===== src/rtl/iaw_pkg.sv =====
// Package: iaw_pkg
// Shared definitions for the illegal-access watch detector.
//   - iaw_state_t : detector FSM states (IDLE / PULSE / COOL)
//   - SEL_*       : GRDSEL register-select codes
//   - CTRL_*      : bit positions inside the CTRL register
//   - SRC_*       : IAWSRC cause codes
package iaw_pkg;

    typedef enum logic [1:0] {
        ST_IDLE  = 2'd0,
        ST_PULSE = 2'd1,
        ST_COOL  = 2'd2
    } iaw_state_t;

    // GRDSEL codes
    localparam logic [1:0] SEL_LO   = 2'd0;
    localparam logic [1:0] SEL_HI   = 2'd1;
    localparam logic [1:0] SEL_CTRL = 2'd2;
    localparam logic [1:0] SEL_NONE = 2'd3;

    // CTRL register bit indices: {FGRD, RDGRD, WRGRD, EN}
    localparam int CTRL_EN    = 0;
    localparam int CTRL_WRGRD = 1;
    localparam int CTRL_RDGRD = 2;
    localparam int CTRL_FGRD  = 3;

    // IAWSRC cause codes
    localparam logic [1:0] SRC_NONE  = 2'd0;
    localparam logic [1:0] SRC_WR    = 2'd1;
    localparam logic [1:0] SRC_RD    = 2'd2;
    localparam logic [1:0] SRC_FETCH = 2'd3;

endpackage


===== src/rtl/iaw_range_cmp.sv =====
// Module: iaw_range_cmp
// Combinational inclusive unsigned window compare: in_win = LO <= ADR <= HI.
// A window with LO > HI can never satisfy both bounds, so it is empty.
// Ports:
//   lo     in  AW  lower bound (inclusive)
//   hi     in  AW  upper bound (inclusive)
//   adr    in  AW  address under test
//   in_win out 1   address inside the window
module iaw_range_cmp #(
    parameter int AW = 20
) (
    input  logic [AW-1:0] lo,
    input  logic [AW-1:0] hi,
    input  logic [AW-1:0] adr,
    output logic          in_win
);

    assign in_win = (adr >= lo) && (adr <= hi);

endmodule


===== src/rtl/iaw_detect.sv =====
// Module: iaw_detect
// Illegal-access watch detector. Compares masked CPU writes / reads (and,
// optionally, instruction fetches) against a programmable guarded address
// window and raises IAWRES, a fixed-width reset-request pulse for the IAW
// interface, followed by a cooldown during which further hits cannot retrigger.
//
// Optional feature macro: IAW_FETCH_GUARD_EN
//   defined   : CTRL bit3 (FGRD) exists, fetch hits report IAWSRC=3
//   undefined : FGRD reads as 0, CPUFETCH is ignored
//
// Parameters: AW (address width), RES_W (pulse cycles, >=1),
//             COOL_W (cooldown cycles, >=0, 0 skips COOL)
// Ports:
//   FCLKRT    in   1   clock
//   RES       in   1   asynchronous reset, active-high
//   SVSTOPIAW in   1   suspend detection this cycle
//   CPUWRIAW  in   1   masked CPU write strobe
//   CPURD     in   1   CPU data read strobe
//   CPUFETCH  in   1   CPU fetch strobe
//   CPUADR    in   AW  access address
//   GRDWR     in   1   config write strobe
//   GRDSEL    in   2   config register select (LO/HI/CTRL/none)
//   GRDDAT    in   AW  config write data
//   IAWCLR    in   1   clear IAWFLAG / IAWSRC
//   IAWRES    out  1   reset request pulse (registered)
//   IAWFLAG   out  1   sticky illegal-access flag
//   IAWSRC    out  2   cause of first unacknowledged hit
module iaw_detect
    import iaw_pkg::*;
#(
    parameter int AW     = 20,
    parameter int RES_W  = 4,
    parameter int COOL_W = 8
) (
    input  logic          FCLKRT,
    input  logic          RES,
    input  logic          SVSTOPIAW,
    input  logic          CPUWRIAW,
    input  logic          CPURD,
    input  logic          CPUFETCH,
    input  logic [AW-1:0] CPUADR,
    input  logic          GRDWR,
    input  logic [1:0]    GRDSEL,
    input  logic [AW-1:0] GRDDAT,
    input  logic          IAWCLR,
    output logic          IAWRES,
    output logic          IAWFLAG,
    output logic [1:0]    IAWSRC
);

    localparam int CNT_MAX = (RES_W > COOL_W) ? RES_W : COOL_W;
    localparam int CNT_W   = $clog2(CNT_MAX + 1);

    localparam logic [CNT_W-1:0] CNT_ONE   = CNT_W'(1);
    localparam logic [CNT_W-1:0] RES_LOAD  = CNT_W'(RES_W - 1);
    localparam logic [CNT_W-1:0] COOL_LOAD = CNT_W'((COOL_W > 0) ? (COOL_W - 1) : 0);

    // ------------------------------------------------------------------
    // Configuration registers
    // ------------------------------------------------------------------
    logic [AW-1:0] lo_reg;
    logic [AW-1:0] hi_reg;
    logic [2:0]    ctrl_reg;     // {RDGRD, WRGRD, EN}
    logic          fgrd;

    always_ff @(posedge FCLKRT or posedge RES) begin
        if (RES) begin
            lo_reg   <= '0;
            hi_reg   <= '0;
            ctrl_reg <= '0;
        end else if (GRDWR) begin
            case (GRDSEL)
                SEL_LO:   lo_reg   <= GRDDAT;
                SEL_HI:   hi_reg   <= GRDDAT;
                SEL_CTRL: ctrl_reg <= GRDDAT[2:0];
                default:  ;
            endcase
        end
    end

`ifdef IAW_FETCH_GUARD_EN
    logic fgrd_reg;

    always_ff @(posedge FCLKRT or posedge RES) begin
        if (RES) begin
            fgrd_reg <= 1'b0;
        end else if (GRDWR && (GRDSEL == SEL_CTRL)) begin
            fgrd_reg <= GRDDAT[CTRL_FGRD];
        end
    end

    assign fgrd = fgrd_reg;
`else
    // Fetch guarding is not built: FGRD is hard-wired off and the fetch
    // strobe is intentionally left without a consumer.
    logic unused_fetch;
    assign unused_fetch = CPUFETCH;
    assign fgrd         = 1'b0;
`endif

    // ------------------------------------------------------------------
    // Hit detection
    // ------------------------------------------------------------------
    logic       in_win;
    logic       wr_hit;
    logic       rd_hit;
    logic       fe_hit;
    logic       hit;
    logic [1:0] cause;

    iaw_range_cmp #(
        .AW (AW)
    ) u_range_cmp (
        .lo     (lo_reg),
        .hi     (hi_reg),
        .adr    (CPUADR),
        .in_win (in_win)
    );

    assign wr_hit = ctrl_reg[CTRL_WRGRD] & CPUWRIAW;
    assign rd_hit = ctrl_reg[CTRL_RDGRD] & CPURD;
    assign fe_hit = fgrd & CPUFETCH;
    assign hit    = ctrl_reg[CTRL_EN] & ~SVSTOPIAW & in_win & (wr_hit | rd_hit | fe_hit);

    // Coincident strobes report the highest-priority cause: write > read > fetch.
    always_comb begin
        cause = SRC_NONE;
        if (wr_hit) begin
            cause = SRC_WR;
        end else if (rd_hit) begin
            cause = SRC_RD;
        end else if (fe_hit) begin
            cause = SRC_FETCH;
        end
    end

    // ------------------------------------------------------------------
    // Sticky flag / first-cause capture
    // ------------------------------------------------------------------
    logic       flag_reg;
    logic [1:0] src_reg;

    always_ff @(posedge FCLKRT or posedge RES) begin
        if (RES) begin
            flag_reg <= 1'b0;
            src_reg  <= SRC_NONE;
        end else if (hit) begin
            // A hit outranks a concurrent clear; the clear frees IAWSRC to
            // take the new cause even though the flag stays set.
            flag_reg <= 1'b1;
            if (!flag_reg || IAWCLR) begin
                src_reg <= cause;
            end
        end else if (IAWCLR) begin
            flag_reg <= 1'b0;
            src_reg  <= SRC_NONE;
        end
    end

    assign IAWFLAG = flag_reg;
    assign IAWSRC  = src_reg;

    // ------------------------------------------------------------------
    // Pulse / cooldown FSM
    // ------------------------------------------------------------------
    iaw_state_t       state_reg;
    iaw_state_t       state_next;
    logic [CNT_W-1:0] cnt_reg;
    logic [CNT_W-1:0] cnt_next;
    logic             iawres_reg;
    logic             iawres_next;

    always_ff @(posedge FCLKRT or posedge RES) begin
        if (RES) begin
            state_reg  <= ST_IDLE;
            cnt_reg    <= '0;
            iawres_reg <= 1'b0;
        end else begin
            state_reg  <= state_next;
            cnt_reg    <= cnt_next;
            iawres_reg <= iawres_next;
        end
    end

    // The counter holds "cycles remaining after this one" in the current state.
    always_comb begin
        state_next = state_reg;
        cnt_next   = cnt_reg;
        unique case (state_reg)
            ST_IDLE: begin
                if (hit) begin
                    state_next = ST_PULSE;
                    cnt_next   = RES_LOAD;
                end
            end
            ST_PULSE: begin
                if (cnt_reg == '0) begin
                    if (COOL_W > 0) begin
                        state_next = ST_COOL;
                        cnt_next   = COOL_LOAD;
                    end else begin
                        state_next = ST_IDLE;
                    end
                end else begin
                    cnt_next = cnt_reg - CNT_ONE;
                end
            end
            ST_COOL: begin
                if (cnt_reg == '0) begin
                    state_next = ST_IDLE;
                end else begin
                    cnt_next = cnt_reg - CNT_ONE;
                end
            end
            default: begin
                state_next = ST_IDLE;
                cnt_next   = '0;
            end
        endcase
        // Decoding the next state into a flop keeps IAWRES glitch-free.
        iawres_next = (state_next == ST_PULSE);
    end

    assign IAWRES = iawres_reg;

endmodule


===== config.mk =====
export PLATFORM = ihp-sg13g2
export DESIGN_NAME = iaw_detect
export DESIGN_NICKNAME = d
export VERILOG_FILES = /design/src/rtl/iaw_pkg.sv /design/src/rtl/iaw_range_cmp.sv /design/src/rtl/iaw_detect.sv
export SDC_FILE = /design/constraint.sdc
export NUM_CORES = 1
export LEC_CHECK = 0
export CAP_MARGIN = 20
export CORE_ASPECT_RATIO = 1.2
export CORE_MARGIN = 35
export CORE_UTILIZATION = 58
export DETAILED_ROUTE_END_ITERATION = 16
export DONT_BUFFER_PORTS = 1
export PLACE_DENSITY = 0.76
export SYNTH_ARGS = -nofsm -noshare
export SYNTH_HDL_FRONTEND = slang
export SYNTH_SLANG_ARGS = --single-unit

===== constraint.sdc =====
create_clock -name FCLKRT -period 2.05 [get_ports FCLKRT]
set_clock_uncertainty 0.15 [all_clocks]
set_input_delay 0 -clock FCLKRT [delete_from_list [all_inputs] [get_ports FCLKRT]]
set_output_delay 0 -clock FCLKRT [all_outputs]
set_load 0.01 [all_outputs]

# Word-level counts from Yosys, hierarchy flattened
# Index checks and enable logic that the tools add are counted.
# Widths: inputs -> output; s select.
# op_classes
n_addsub,1
magnitude_cmp,2
eq_ne,8
mux,15
n_bitwise,7
n_reduce_logical,12
# op_table
op,count
$ge 20x20->1,1
$le 20x20->1,1
$mux 2,8
$mux 4,3
$pmux 4 s3,1
$reduce_and 2->1,5
$eq 2x1->1 const B,3
$pmux 2 s3,1
$and 1x1->1,5
$eq 2x2->1 const B,2
$logic_not 2->1,2
$logic_not 4->1,1
$ne 2x2->1 const B,2
$sub 4x1->4 const B,1
$mux 1,2
$ne 2x1->1 const B,1
$reduce_bool 2->1,1
$logic_and 1x1->1,1
$logic_not 1->1,1
$logic_or 1x1->1,1
$not 1->1,1
$or 1x1->1,1
# word_totals
regBits,53
inputBits,50
output_inout_bits,4
elab_cells,53

# Depth between registers and ports, before layout
# Gate-level depths: netlist (run 1).
# logic_depth
ltp_word,7
ltp_mapped,9
mapped_depth_nobuf,8

# Cells and area by module
# From an unflattened synthesis (run 1), not the netlist that was laid out.
# hier_totals
hier_cells,302
hier_area_um2,5323.3
# by_module_without_submodules
module,n_inst,cells_per_inst,area_per_inst_um2,seq_area_each_um2
iaw_detect,1,149,3837.4,2547.4
iaw_range_cmp,1,153,1485.9,0.0

# Worst setup path before layout (run 1)
# Ideal clock, no wire load.
# synth_path
path_type,register to register
start,reg lo_reg[4]
end,reg cnt_reg[2]
setup_time_ns,0.116
arrival_time_ns,1.163
required_ns,1.784
slack_ns,0.621
stages_incl_launch_ff,10
path_buffers,1
synth_period_minus_slack_ns,1.429
cell_sequence,dfrbpq_1 > nor2b_2 > a221oi_1 > and2_1 > a221oi_1 > o21ai_1 > a221oi_1 > or3_1 > buf_8 > a21o_1
# synth_between
elab_chain_len,6
# synth_lines
element,line_no,source
start: declaration,iaw_detect.sv:61,logic [AW-1:0] lo_reg;
start signal: assignment,iaw_detect.sv:68,lo_reg <= '0;
start signal: assignment,iaw_detect.sv:73,SEL_LO: lo_reg <= GRDDAT;
$ge 20x20->1,iaw_range_cmp.sv:18,assign in_win = (adr >= lo) && (adr <= hi);
$logic_and 1x1->1,iaw_range_cmp.sv:18,
$and 1x1->1 (2 in a row),iaw_detect.sv:123,assign hit = ctrl_reg[CTRL_EN] & ~SVSTOPIAW & in_win & (wr_hit | rd_hit | fe_hit);
$ne 2x2->1 (no line),-,
$reduce_and 2->1 (no line),-,
end signal: assignment,iaw_detect.sv:180,cnt_reg <= cnt_next;
end: declaration,iaw_detect.sv:168,logic [CNT_W-1:0] cnt_reg;
# No other way between the ends.
# A chain may end at the register's enable or synchronous reset.

# Final worst setup path (run 1)
# layout_path
start,reg lo_reg[0]
end,reg cnt_reg[2]
# Same word-level chain as after synthesis.

==> results of run 1 <==
==> routing by layer <==
layer / wire, um / GRT usage [%] / up-vias
Metal1: - / - / 1227
Metal2: 5910 / 13.7 / 1045
Metal3: 4510 / 7.82 / 27
Metal4: 165 / 0 / 0
Metal5: 0 / 0 / -
==> synthesized netlist by cell type <==
cell | count | area, sq um
a21o_1 | 5 | 63.5
a21oi_1 | 4 | 36.3
a221oi_1 | 8 | 116
a22oi_1 | 8 | 86.8
and2_1 | 6 | 54.4
and4_1 | 1 | 14.5
buf_1 | 5 | 36.3
buf_8 | 1 | 23.6
dfrbpq_1 | 52 | 2550
inv_1 | 22 | 120
mux2_1 | 39 | 708
nand2_1 | 21 | 152
nand2b_1 | 30 | 272
nand3_1 | 1 | 9.07
nand3b_1 | 4 | 50.8
nand4_1 | 5 | 54.4
nor2_1 | 11 | 79.8
nor2b_1 | 23 | 209
nor2b_2 | 1 | 12.7
nor3_1 | 7 | 63.5
nor4_1 | 2 | 21.8
o21ai_1 | 34 | 308
or2_1 | 1 | 9.07
or3_1 | 4 | 50.8
xnor2_1 | 10 | 145
xor2_1 | 7 | 102
==> layout make-up <==
cell class | instances | share of cell area, %
inverters | 22 | 1.96
clock buffers | 9 | 2.14
multi-input cells | 232 | 43.0
repair buffers | 47 | 10.8
clock inverters | 4 | 0.357
flip-flops and latches | 52 | 41.8
==> stage by stage <==
stage | util (%) | setup slack, ns | cells
3_5_place_dp | 60.4 | 0.300 | 319
2_1_floorplan | - | 0.621 | 312
3_3_place_gp | 60.4 | 0.364 | 319
6_report | 68.4 | 0.292 | 366
5_1_grt | 68.4 | 0.176 | 366
4_1_cts | 68.4 | 0.289 | 366
==> worst max path at each step <==
stage | depth (start not counted) | slack (ns) | from | endpoint
global placement | 8 | 0.36 | lo_reg[4] | cnt_reg[2]
finish | 8 | 0.29 | lo_reg[0] | cnt_reg[2]
global route | 8 | 0.18 | lo_reg[0] | cnt_reg[2]
CTS | 8 | 0.29 | lo_reg[0] | cnt_reg[2]
floorplan | 9 | 0.62 | lo_reg[4] | cnt_reg[2]
detailed placement | 8 | 0.30 | lo_reg[0] | cnt_reg[2]
==> power groups by stage <==
| stage | Combinational [mW] | Clock (mW) | Sequential, mW |
|---|---|---|---|
| after global placement | 0.462 | 0 | 1.73 |
| after floorplan | 0.407 | 0 | 1.71 |
| final | 0.538 | 0.384 | 1.72 |
| after CTS | 0.534 | 0.393 | 1.72 |
| after global routing | 0.595 | 0.427 | 1.74 |
| after detailed placement | 0.476 | 0 | 1.74 |
==> what timing repair did <==
action	in CTS	in global routing
hold buffers	34	0
setup endpoints to repair	0	0
hold endpoints to repair	50	0
==> critical path: stages (launching register included) <==
cell and delay, ns:
dfrbpq_1 0.19, nand2b_1 0.06, o21ai_1 0.11, o21ai_1 0.07
a221oi_1 0.21, o21ai_1 0.12, a221oi_1 0.32, or3_1 0.27
a21o_1 0.14
==> kinds of logic after synthesis <==
| group | synth area share, % |
|---|---|
| XOR/XNOR | 4.62 |
| AND/OR/NAND/NOR | 19.7 |
| AO/OA/AOI/OAI | 11.4 |
| flip-flops | 47.6 |
| multiplexers | 13.2 |
| buffers and inverters | 3.36 |
==> impl_metrics.yaml, run 1 <==
critical_path:
  crit_fanout: 7
  crit_type: "reg2reg"
  r2r_slack_ns: 0.29
  r2r_start: "lo_reg[0]"
  crit_required_ns: 2.01
  reg2regPathDepth: 8
  endpoint_kind: "flop"
  arrival_ns: 1.72
  start_kind: "flop"
  r2r_end: "cnt_reg[2]"
global_routing:
  grt.total_usage_pct: 5.24
  grt-ovfl-total: 0
  grt_pass1_wl_um: 16100
  antenna_found_initial: 0
  grt_max_degree: 9
  grt_pass1_vias: 2373
clock_tree:
  cts_tree: "built"
  cts_setup_buffers: 0
  htreeDepth: 3
  clockBufferDepth: 2
  numCtsBuffers: 9
  cts_resized: 0
  clk_pin_slew_ns: 0.05
  clock-sinks: 52
  clock_latency_ns: 0.23
  clockRootBuffer: "buf_4"
sta:
  post-route-period-util_pct: 85.7
  slew-limit-headroom_pct: 83.9
  tns_ns: 0
  drv_slew: 0
  max_slew.worst_pin.slew_ns: 0.404
  setup_violations: 0
  whs_ns: 0.0240
  final_hold_viol_count: 0
  min_period_ns: 1.76
  rsz0062_at_grt: "false"
  max_freq_mhz: 569
  drv_fanout: 0
placement:
  gp_congestion: 0.528
  io_buffers: 0
  dp_hpwl_um: 8300
  post_dp_cell_area_sq_um: 5390
logic_synthesis:
  ys_seq_area_share_pct: 47.6
  synth_nets: 362
  synth.avg_cell_area_sq_um: 17.1
  netlist-cell-type-count: 26
  syn-cell-area_sq_um: 5350
  syn_inst: 312
  synth-warning-count: 1
  ys_seq_elements: 52
die:
  die_area_sq_um: 27600
  core_area_sq_um: 8920
  start_util_pct: 60.0
  placementRows: 27
  dieWidth_um: 158
  io_pins: 54
  fp.dieH_um: 175
  nWellTaps: 0
routing:
  wire_per_inst_um: 28.9
  first_iter_violations: 132
  num_vias: 2299
  ant_nets: 0
  drt_wl_total_um: 10600
  via_per_inst: 6.28
  dr.pass1.iters: 4
  drc: 0
layout:
  multiInputGateArea_sq_um: 2620
  n_fill_cell: 417
  layout_common_cells: "52 x dfrbpq_1, 39 x mux2_1, 34 x o21ai_1, 34 x dlygate4sd3_1, 30 x nand2b_1"
  antenna_cells: 0
  fin_nets: 414
  regArea_sq_um: 2550
  layout_commonest_cell: "dfrbpq_1"
  final_cell_area_sq_um: 6100
  drive_above_1_share_pct: 3.01
  syn2layout_area_growth_pct: 14.0
run_status:
  status: "finished clean"
hold_path:
  hp-class: "in2reg"
  min-delay-start: "GRDWR"
  hold_depth: 4
  hold_end: "lo_reg[14]"
power_and_ir_drop:
  combPwrFrac_pct: 20.3
  p_int_mw: 2.08
  pwr-share-clk_pct: 14.5
  p_per_area_nw_per_um2: 434
  p_switching_mw: 0.561
  ir_drop_mv: 2.69
  switching_share_pct: 21.2
  seq_power_share_pct: 65.1
  p_leak_nw: 216
  total_power_mw: 2.65
job:
  max_cap_viol_count: 0
(Power assumes the default switching activity.)
==> run 2, diff against run 1 <==
SYNTH_HIERARCHICAL = 1   (was unset)
==> run 2 against run 1 <==
Count of clock-buffer cells in the layout unchanged; die area decreased by 0.26%; synthesized cell count decreased by 3.2%; total power increased by 1.8%; global-route usage increased by 0.091 points; register-to-register slack got worse by 0.09 ns; first-iteration DRC count decreased by 12%; design area decreased by 0.80%; routed wire length increased by 2.0%; synthesized area decreased by 0.44%; flip-flop and latch count unchanged; highest routed layer unchanged.
==> impl_metrics.yaml, run 2 <==
run_status:
  status: "finished clean"
clock_tree:
  clk_pin_slew_ns: 0.05
  clock_latency_ns: 0.24
  clockBufferDepth: 2
  clock-sinks: 52
  cts_resized: 0
  cts_setup_buffers: 0
  numCtsBuffers: 9
  cts_tree: "built"
  clockRootBuffer: "buf_4"
  htreeDepth: 3
sta:
  post-route-period-util_pct: 90.3
  finalWorstSetupSlack_ns: 0.199
  tns_ns: 0
  drv_fanout: 0
  max_slew.worst_pin.slew_ns: 0.281
  max_freq_mhz: 540
  final_hold_viol_count: 0
  rsz0062_at_grt: "false"
  whs_ns: 0.0591
  drv_slew: 0
  min_period_ns: 1.85
  setup_violations: 0
  slew-limit-headroom_pct: 88.8
die:
  start_util_pct: 59.7
  fp.dieH_um: 175
  core_area_sq_um: 8920
  nWellTaps: 0
  die_area_sq_um: 27500
  placementRows: 27
  dieWidth_um: 157
  io_pins: 54
power_and_ir_drop:
  p_per_area_nw_per_um2: 445
  p_leak_nw: 219
  switching_share_pct: 21.9
  seq_power_share_pct: 65.1
  total_power_mw: 2.69
  ir_drop_mv: 3.68
  p_switching_mw: 0.590
  combPwrFrac_pct: 20.3
  p_int_mw: 2.10
  pwr-share-clk_pct: 14.6
logic_synthesis:
  ys_seq_area_share_pct: 47.9
  synth_top_cell_area_share_pct: 47.9
  yosys-top-cells-area: "dfrbpq_1 48%, mux2_1 15%, o21ai_1 4.4%"
  synth_nets: 352
  ys_seq_elements: 52
  yosysMostFrequentCell: "dfrbpq_1"
  syn_inst: 302
  synth.avg_cell_area_sq_um: 17.6
  netlist-cell-type-count: 26
  synth-warning-count: 4
  yosys.area.top_type: "dfrbpq_1"
  synthFlopType: "dfrbpq_1"
  synth_commonest_cells: "52 x dfrbpq_1, 44 x mux2_1, 26 x o21ai_1, 25 x nand2b_1"
  syn-cell-area_sq_um: 5320
routing:
  ant_nets: 0
  wire_per_inst_um: 30.3
  num_vias: 2361
  drt_wl_total_um: 10800
  first_iter_violations: 116
  drc: 0
  via_per_inst: 6.63
  dr.pass1.iters: 4
global_routing:
  grt-ovfl-total: 0
  grt_pass1_wl_um: 16100
  grt.total_usage_pct: 5.33
  antenna_found_initial: 0
  grt_pass1_vias: 2280
  grt_max_degree: 9
critical_path:
  crit_type: "reg2reg"
  cp_cell_sequence: "nand2b_1 -> nand4_1 -> nor4_2 -> nand4_1 -> and4_1 -> nor4_2 -> nand3b_1 -> buf_1 -> nor3_1 -> o21ai_1 -> nand2_1"
  crit_fanout: 3
  arrival_ns: 1.82
  reg2regPathDepth: 11
  start_kind: "flop"
  r2r_end: "IAWSRC[1]"
  crit_family: "simple AND/OR/NAND/NOR gates"
  cp_slowest_stage_delay_ns: 0.23
  crit_required_ns: 2.02
  r2r_start: "hi_reg[7]"
  critPathSlowestCell: "nor4_2"
  crit_buf_inv: 1
  endpoint_kind: "flop"
  r2r_slack_ns: 0.20
hold_path:
  hold_depth: 4
  min-delay-start: "GRDWR"
  hold_end: "lo_reg[0]"
  hp-class: "in2reg"
placement:
  pre_cts_slack_ns: 0.196
  gp_congestion: 0.525
  io_buffers: 0
  dp_hpwl_um: 8340
layout:
  layout_common_cells: "52 x dfrbpq_1, 44 x mux2_1, 31 x dlygate4sd3_1, 26 x o21ai_1, 25 x nand2b_1"
  drive_above_1_share_pct: 3.37
  layout_commonest_cell: "dfrbpq_1"
  fin_nets: 404
  regArea_sq_um: 2550
  syn2layout_area_growth_pct: 13.6
  multiInputGateArea_sq_um: 2630
  antenna_cells: 0
  fin_util_pct: 67.8
  n_fill_cell: 417
job:
  max_cap_viol_count: 0
==> run 2: cell types whose count changed in the layout (fill, tap and decap cells not counted), sizes merged, moves of 4 or more <==
cell and delta:
or3 -4, xnor2 -4, nand3 +6, nand2 -4, a22oi -4, o21ai -8
nand2b -5, mux2 +5, nor2b -4
==> run 2: cells by family after synthesis <==
family | after synthesis | synth area share (%)
AO/OA/AOI/OAI | 51 | 10.2
XOR/XNOR | 14 | 3.82
buffers and inverters | 24 | 2.73
flip-flops | 52 | 47.9
multiplexers | 44 | 15.0
AND/OR/NAND/NOR | 117 | 20.4
==> run 2: cell type report <==
class | instances | area share, %
inverters | 20 | 1.80
clock buffers | 9 | 2.16
repair buffers | 45 | 10.1
clock inverters | 4 | 0.360
flip-flops and latches | 52 | 42.1
multi-input cells | 226 | 43.5
==> run 2: metal layers <==
layer	routed length, um	vias to the layer above	track usage, %
Metal1	-	1214	-
Metal2	5910	1088	13.7
Metal3	4590	59	8.12
Metal4	292	0	0
Metal5	0	-	0
==> run 2: how the worst max path moves through the flow <==
stage,startpoint,endpoint,slack [ns],cells after the start
finish,hi_reg[7],IAWSRC[1],0.20,11
global route,hi_reg[6],IAWSRC[1],0.005,11
CTS,hi_reg[6],cnt_reg[2],0.19,10
detailed placement,hi_reg[6],cnt_reg[2],0.20,10
global placement,hi_reg[6],cnt_reg[2],0.22,10
floorplan,hi_reg[6],cnt_reg[2],0.31,10
==> run 2: what timing repair did <==
action | 4_1_cts | 5_1_grt
hold buffers | 31 | 0
hold endpoints to repair | 55 | 0
setup endpoints to repair | 0 | 1
==> run 2: through the flow <==
| stage | cells | area [sq um] |
|---|---|---|
| 2_1_floorplan | 302 | 5320 |
| 3_3_place_gp | 312 | 5390 |
| 3_5_place_dp | 312 | 5390 |
| 4_1_cts | 356 | 6050 |
| 5_1_grt | 356 | 6050 |
| 6_report | 356 | 6050 |
==> run 2: power by group through the flow <==
stage	combinational (mW)	sequential (mW)	clock [mW]
2_1_floorplan	0.423	1.73	0
3_3_place_gp	0.482	1.76	0
3_5_place_dp	0.494	1.77	0
4_1_cts	0.545	1.75	0.401
5_1_grt	0.602	1.77	0.439
6_report	0.546	1.75	0.393
==> run 2: worst register-to-register path, delay by kind of cell, from the launching register on <==
kind	cells	stage delay [ns]
AO/OA/AOI/OAI	1	0.08
flip-flops	1	0.20
AND/OR/NAND/NOR	9	1.17
buffers and inverters	1	0.12
==> run 3, diff against run 2 <==
CELL_PAD_IN_SITES_DETAIL_PLACEMENT = 2   (was unset)
CELL_PAD_IN_SITES_GLOBAL_PLACEMENT = 2   (was unset)
CORE_UTILIZATION = 42   (was 58)
PLACE_DENSITY = 0.8   (was 0.76)
SLEW_MARGIN = 10   (was unset)
==> run 3 against run 2 <==
Sequential power about the same; flip-flop and latch count is the same; register-to-register slack worse by 0.04 ns; via count fell by 0.21%; worst setup slack lost 0.040 ns; count of clock-buffer cells in the layout is the same; global-route usage down 0.28 points; final cell count increased by 2.0%; fmax is 2.1% lower; clock power is 2% higher; critical path depth did not move; first-iteration DRC count shrank 16%; critical endpoint unchanged; highest routed layer unchanged.
==> impl_metrics.yaml, run 3 (synthesized netlist as in run 2, its figures left out) <==
die:
  nWellTaps: 0
  io_pins: 54
  core_area_sq_um: 12000
  start_util_pct: 44.2
  placementRows: 31
  dieWidth_um: 173
  fp.dieH_um: 193
  die_area_sq_um: 33400
clock_tree:
  cts_tree: "built"
  htreeDepth: 3
  numCtsBuffers: 9
  clock_latency_ns: 0.24
  clock-sinks: 52
  clk_pin_slew_ns: 0.05
  clockRootBuffer: "buf_4"
  clockBufferDepth: 2
layout:
  fin_util_pct: 50.9
  antenna_cells: 0
  fin_nets: 411
  layout_common_cells: "52 x dfrbpq_1, 44 x mux2_1, 33 x dlygate4sd3_1, 26 x o21ai_1, 25 x nand2b_1"
  drive_above_1_share_pct: 4.13
  syn2layout_area_growth_pct: 15.1
  layout_commonest_cell: "dfrbpq_1"
critical_path:
  crit_type: "reg2reg"
  endpoint_kind: "flop"
  reg2regPathDepth: 11
  arrival_ns: 1.87
  r2r_start: "hi_reg[6]"
  r2r_slack_ns: 0.16
  r2r_end: "IAWSRC[1]"
  start_kind: "flop"
  crit_fanout: 4
  crit_required_ns: 2.03
power_and_ir_drop:
  p_per_area_nw_per_um2: 447
  ir_drop_mv: 3.45
  p_leak_nw: 400
placement:
  io_buffers: 0
  dp_hpwl_um: 9520
  gp_congestion: 0.518
  pre_cts_slack_ns: 0.0696
global_routing:
  grt-ovfl-total: 0
  grt_pass1_vias: 2518
  grt_pass1_wl_um: 18400
  antenna_found_initial: 0
  grt.total_usage_pct: 5.05
  grt_max_degree: 9
hold_path:
  min-delay-start: "GRDWR"
  hold_end: "lo_reg[9]"
  hold_depth: 4
  hp-class: "in2reg"
job:
  max_cap_viol_count: 0
routing:
  dr.pass1.iters: 4
  ant_nets: 0
  drt_wl_total_um: 12500
  wire_per_inst_um: 34.5
  via_per_inst: 6.49
  first_iter_violations: 97
  drc: 0
  num_vias: 2356
sta:
  post-route-period-util_pct: 92.2
  slew-limit-headroom_pct: 84.5
  drv_fanout: 0
  rsz0062_at_grt: "false"
  drv_slew: 0
  setup_violations: 0
  final_hold_viol_count: 0
  max_freq_mhz: 529
  max_slew.worst_pin.slew_ns: 0.388
  min_period_ns: 1.89
  tns_ns: 0
  finalWorstSetupSlack_ns: 0.159
run_status:
  status: "finished clean"
-- run 3: stage by stage --
stage                     power (mW)  hold WS, ns  std cells  area, sq um
after detailed placement        2.29      -0.0174        314         5410
final                           2.74       0.0740        363         6130
after CTS                       2.74     0.000311        359         6080
after floorplan                 2.16      -0.0208        302         5320
after global placement          2.26      -0.0192        314         5410
after global routing            2.87       0.0770        363         6130
-- run 3: final cells by class --
type / count / area [sq um]
Timing Repair Buffer: 52 / 679
Clock buffer: 9 / 131
Clock inverter: 4 / 21.8
Multi-Input combinational cell: 226 / 2640
Fill cell: 734 / 5910
Sequential cell: 52 / 2550
Inverter: 20 / 109
-- run 3: worst max-delay path by stage --
stage          slack [ns]    endpoint       from
6_report             0.16   IAWSRC[1]  hi_reg[6]
5_1_grt             0.006  cnt_reg[0]  hi_reg[6]
4_1_cts              0.05  cnt_reg[0]  hi_reg[6]
3_5_place_dp         0.07  cnt_reg[0]  hi_reg[6]
3_3_place_gp         0.14      IAWRES  hi_reg[6]
2_1_floorplan        0.31  cnt_reg[2]  hi_reg[6]
-- run 3: critical path, stage by stage (launching register included) --
cell      delay [ns]
dfrbpq_1        0.22
xnor2_1         0.11
nand4_1         0.19
nor4_2          0.19
nand4_1         0.15
and4_1          0.13
nor4_2          0.11
nand3b_1        0.12
buf_1           0.13
nor3_1          0.13
o21ai_1         0.10
nand2_1         0.05
-- run 3: what timing repair did --
action                                 4_1_cts  5_1_grt
resized for setup                            0        2
hold buffers                                32        1
setup buffers                                0        3
endpoints found under the hold margin       54        1
setup endpoints to repair                    0        7
-- run 3: where the power goes --
part	switching, mW	internal, mW	total [mW]
logic	0.262	0.318	0.580
registers	0.129	1.63	1.76
clock network	0.232	0.168	0.400
total	0.624	2.11	2.74
-- run 3: metal layers --
metal / GRT usage (%) / share of wire, % / routed length (um)
Metal2: 13.4 / 59 / 7360
Metal3: 7.39 / 41 / 5120
Metal4: 0 / 0.40 / 50
Metal5: 0 / 0 / 0
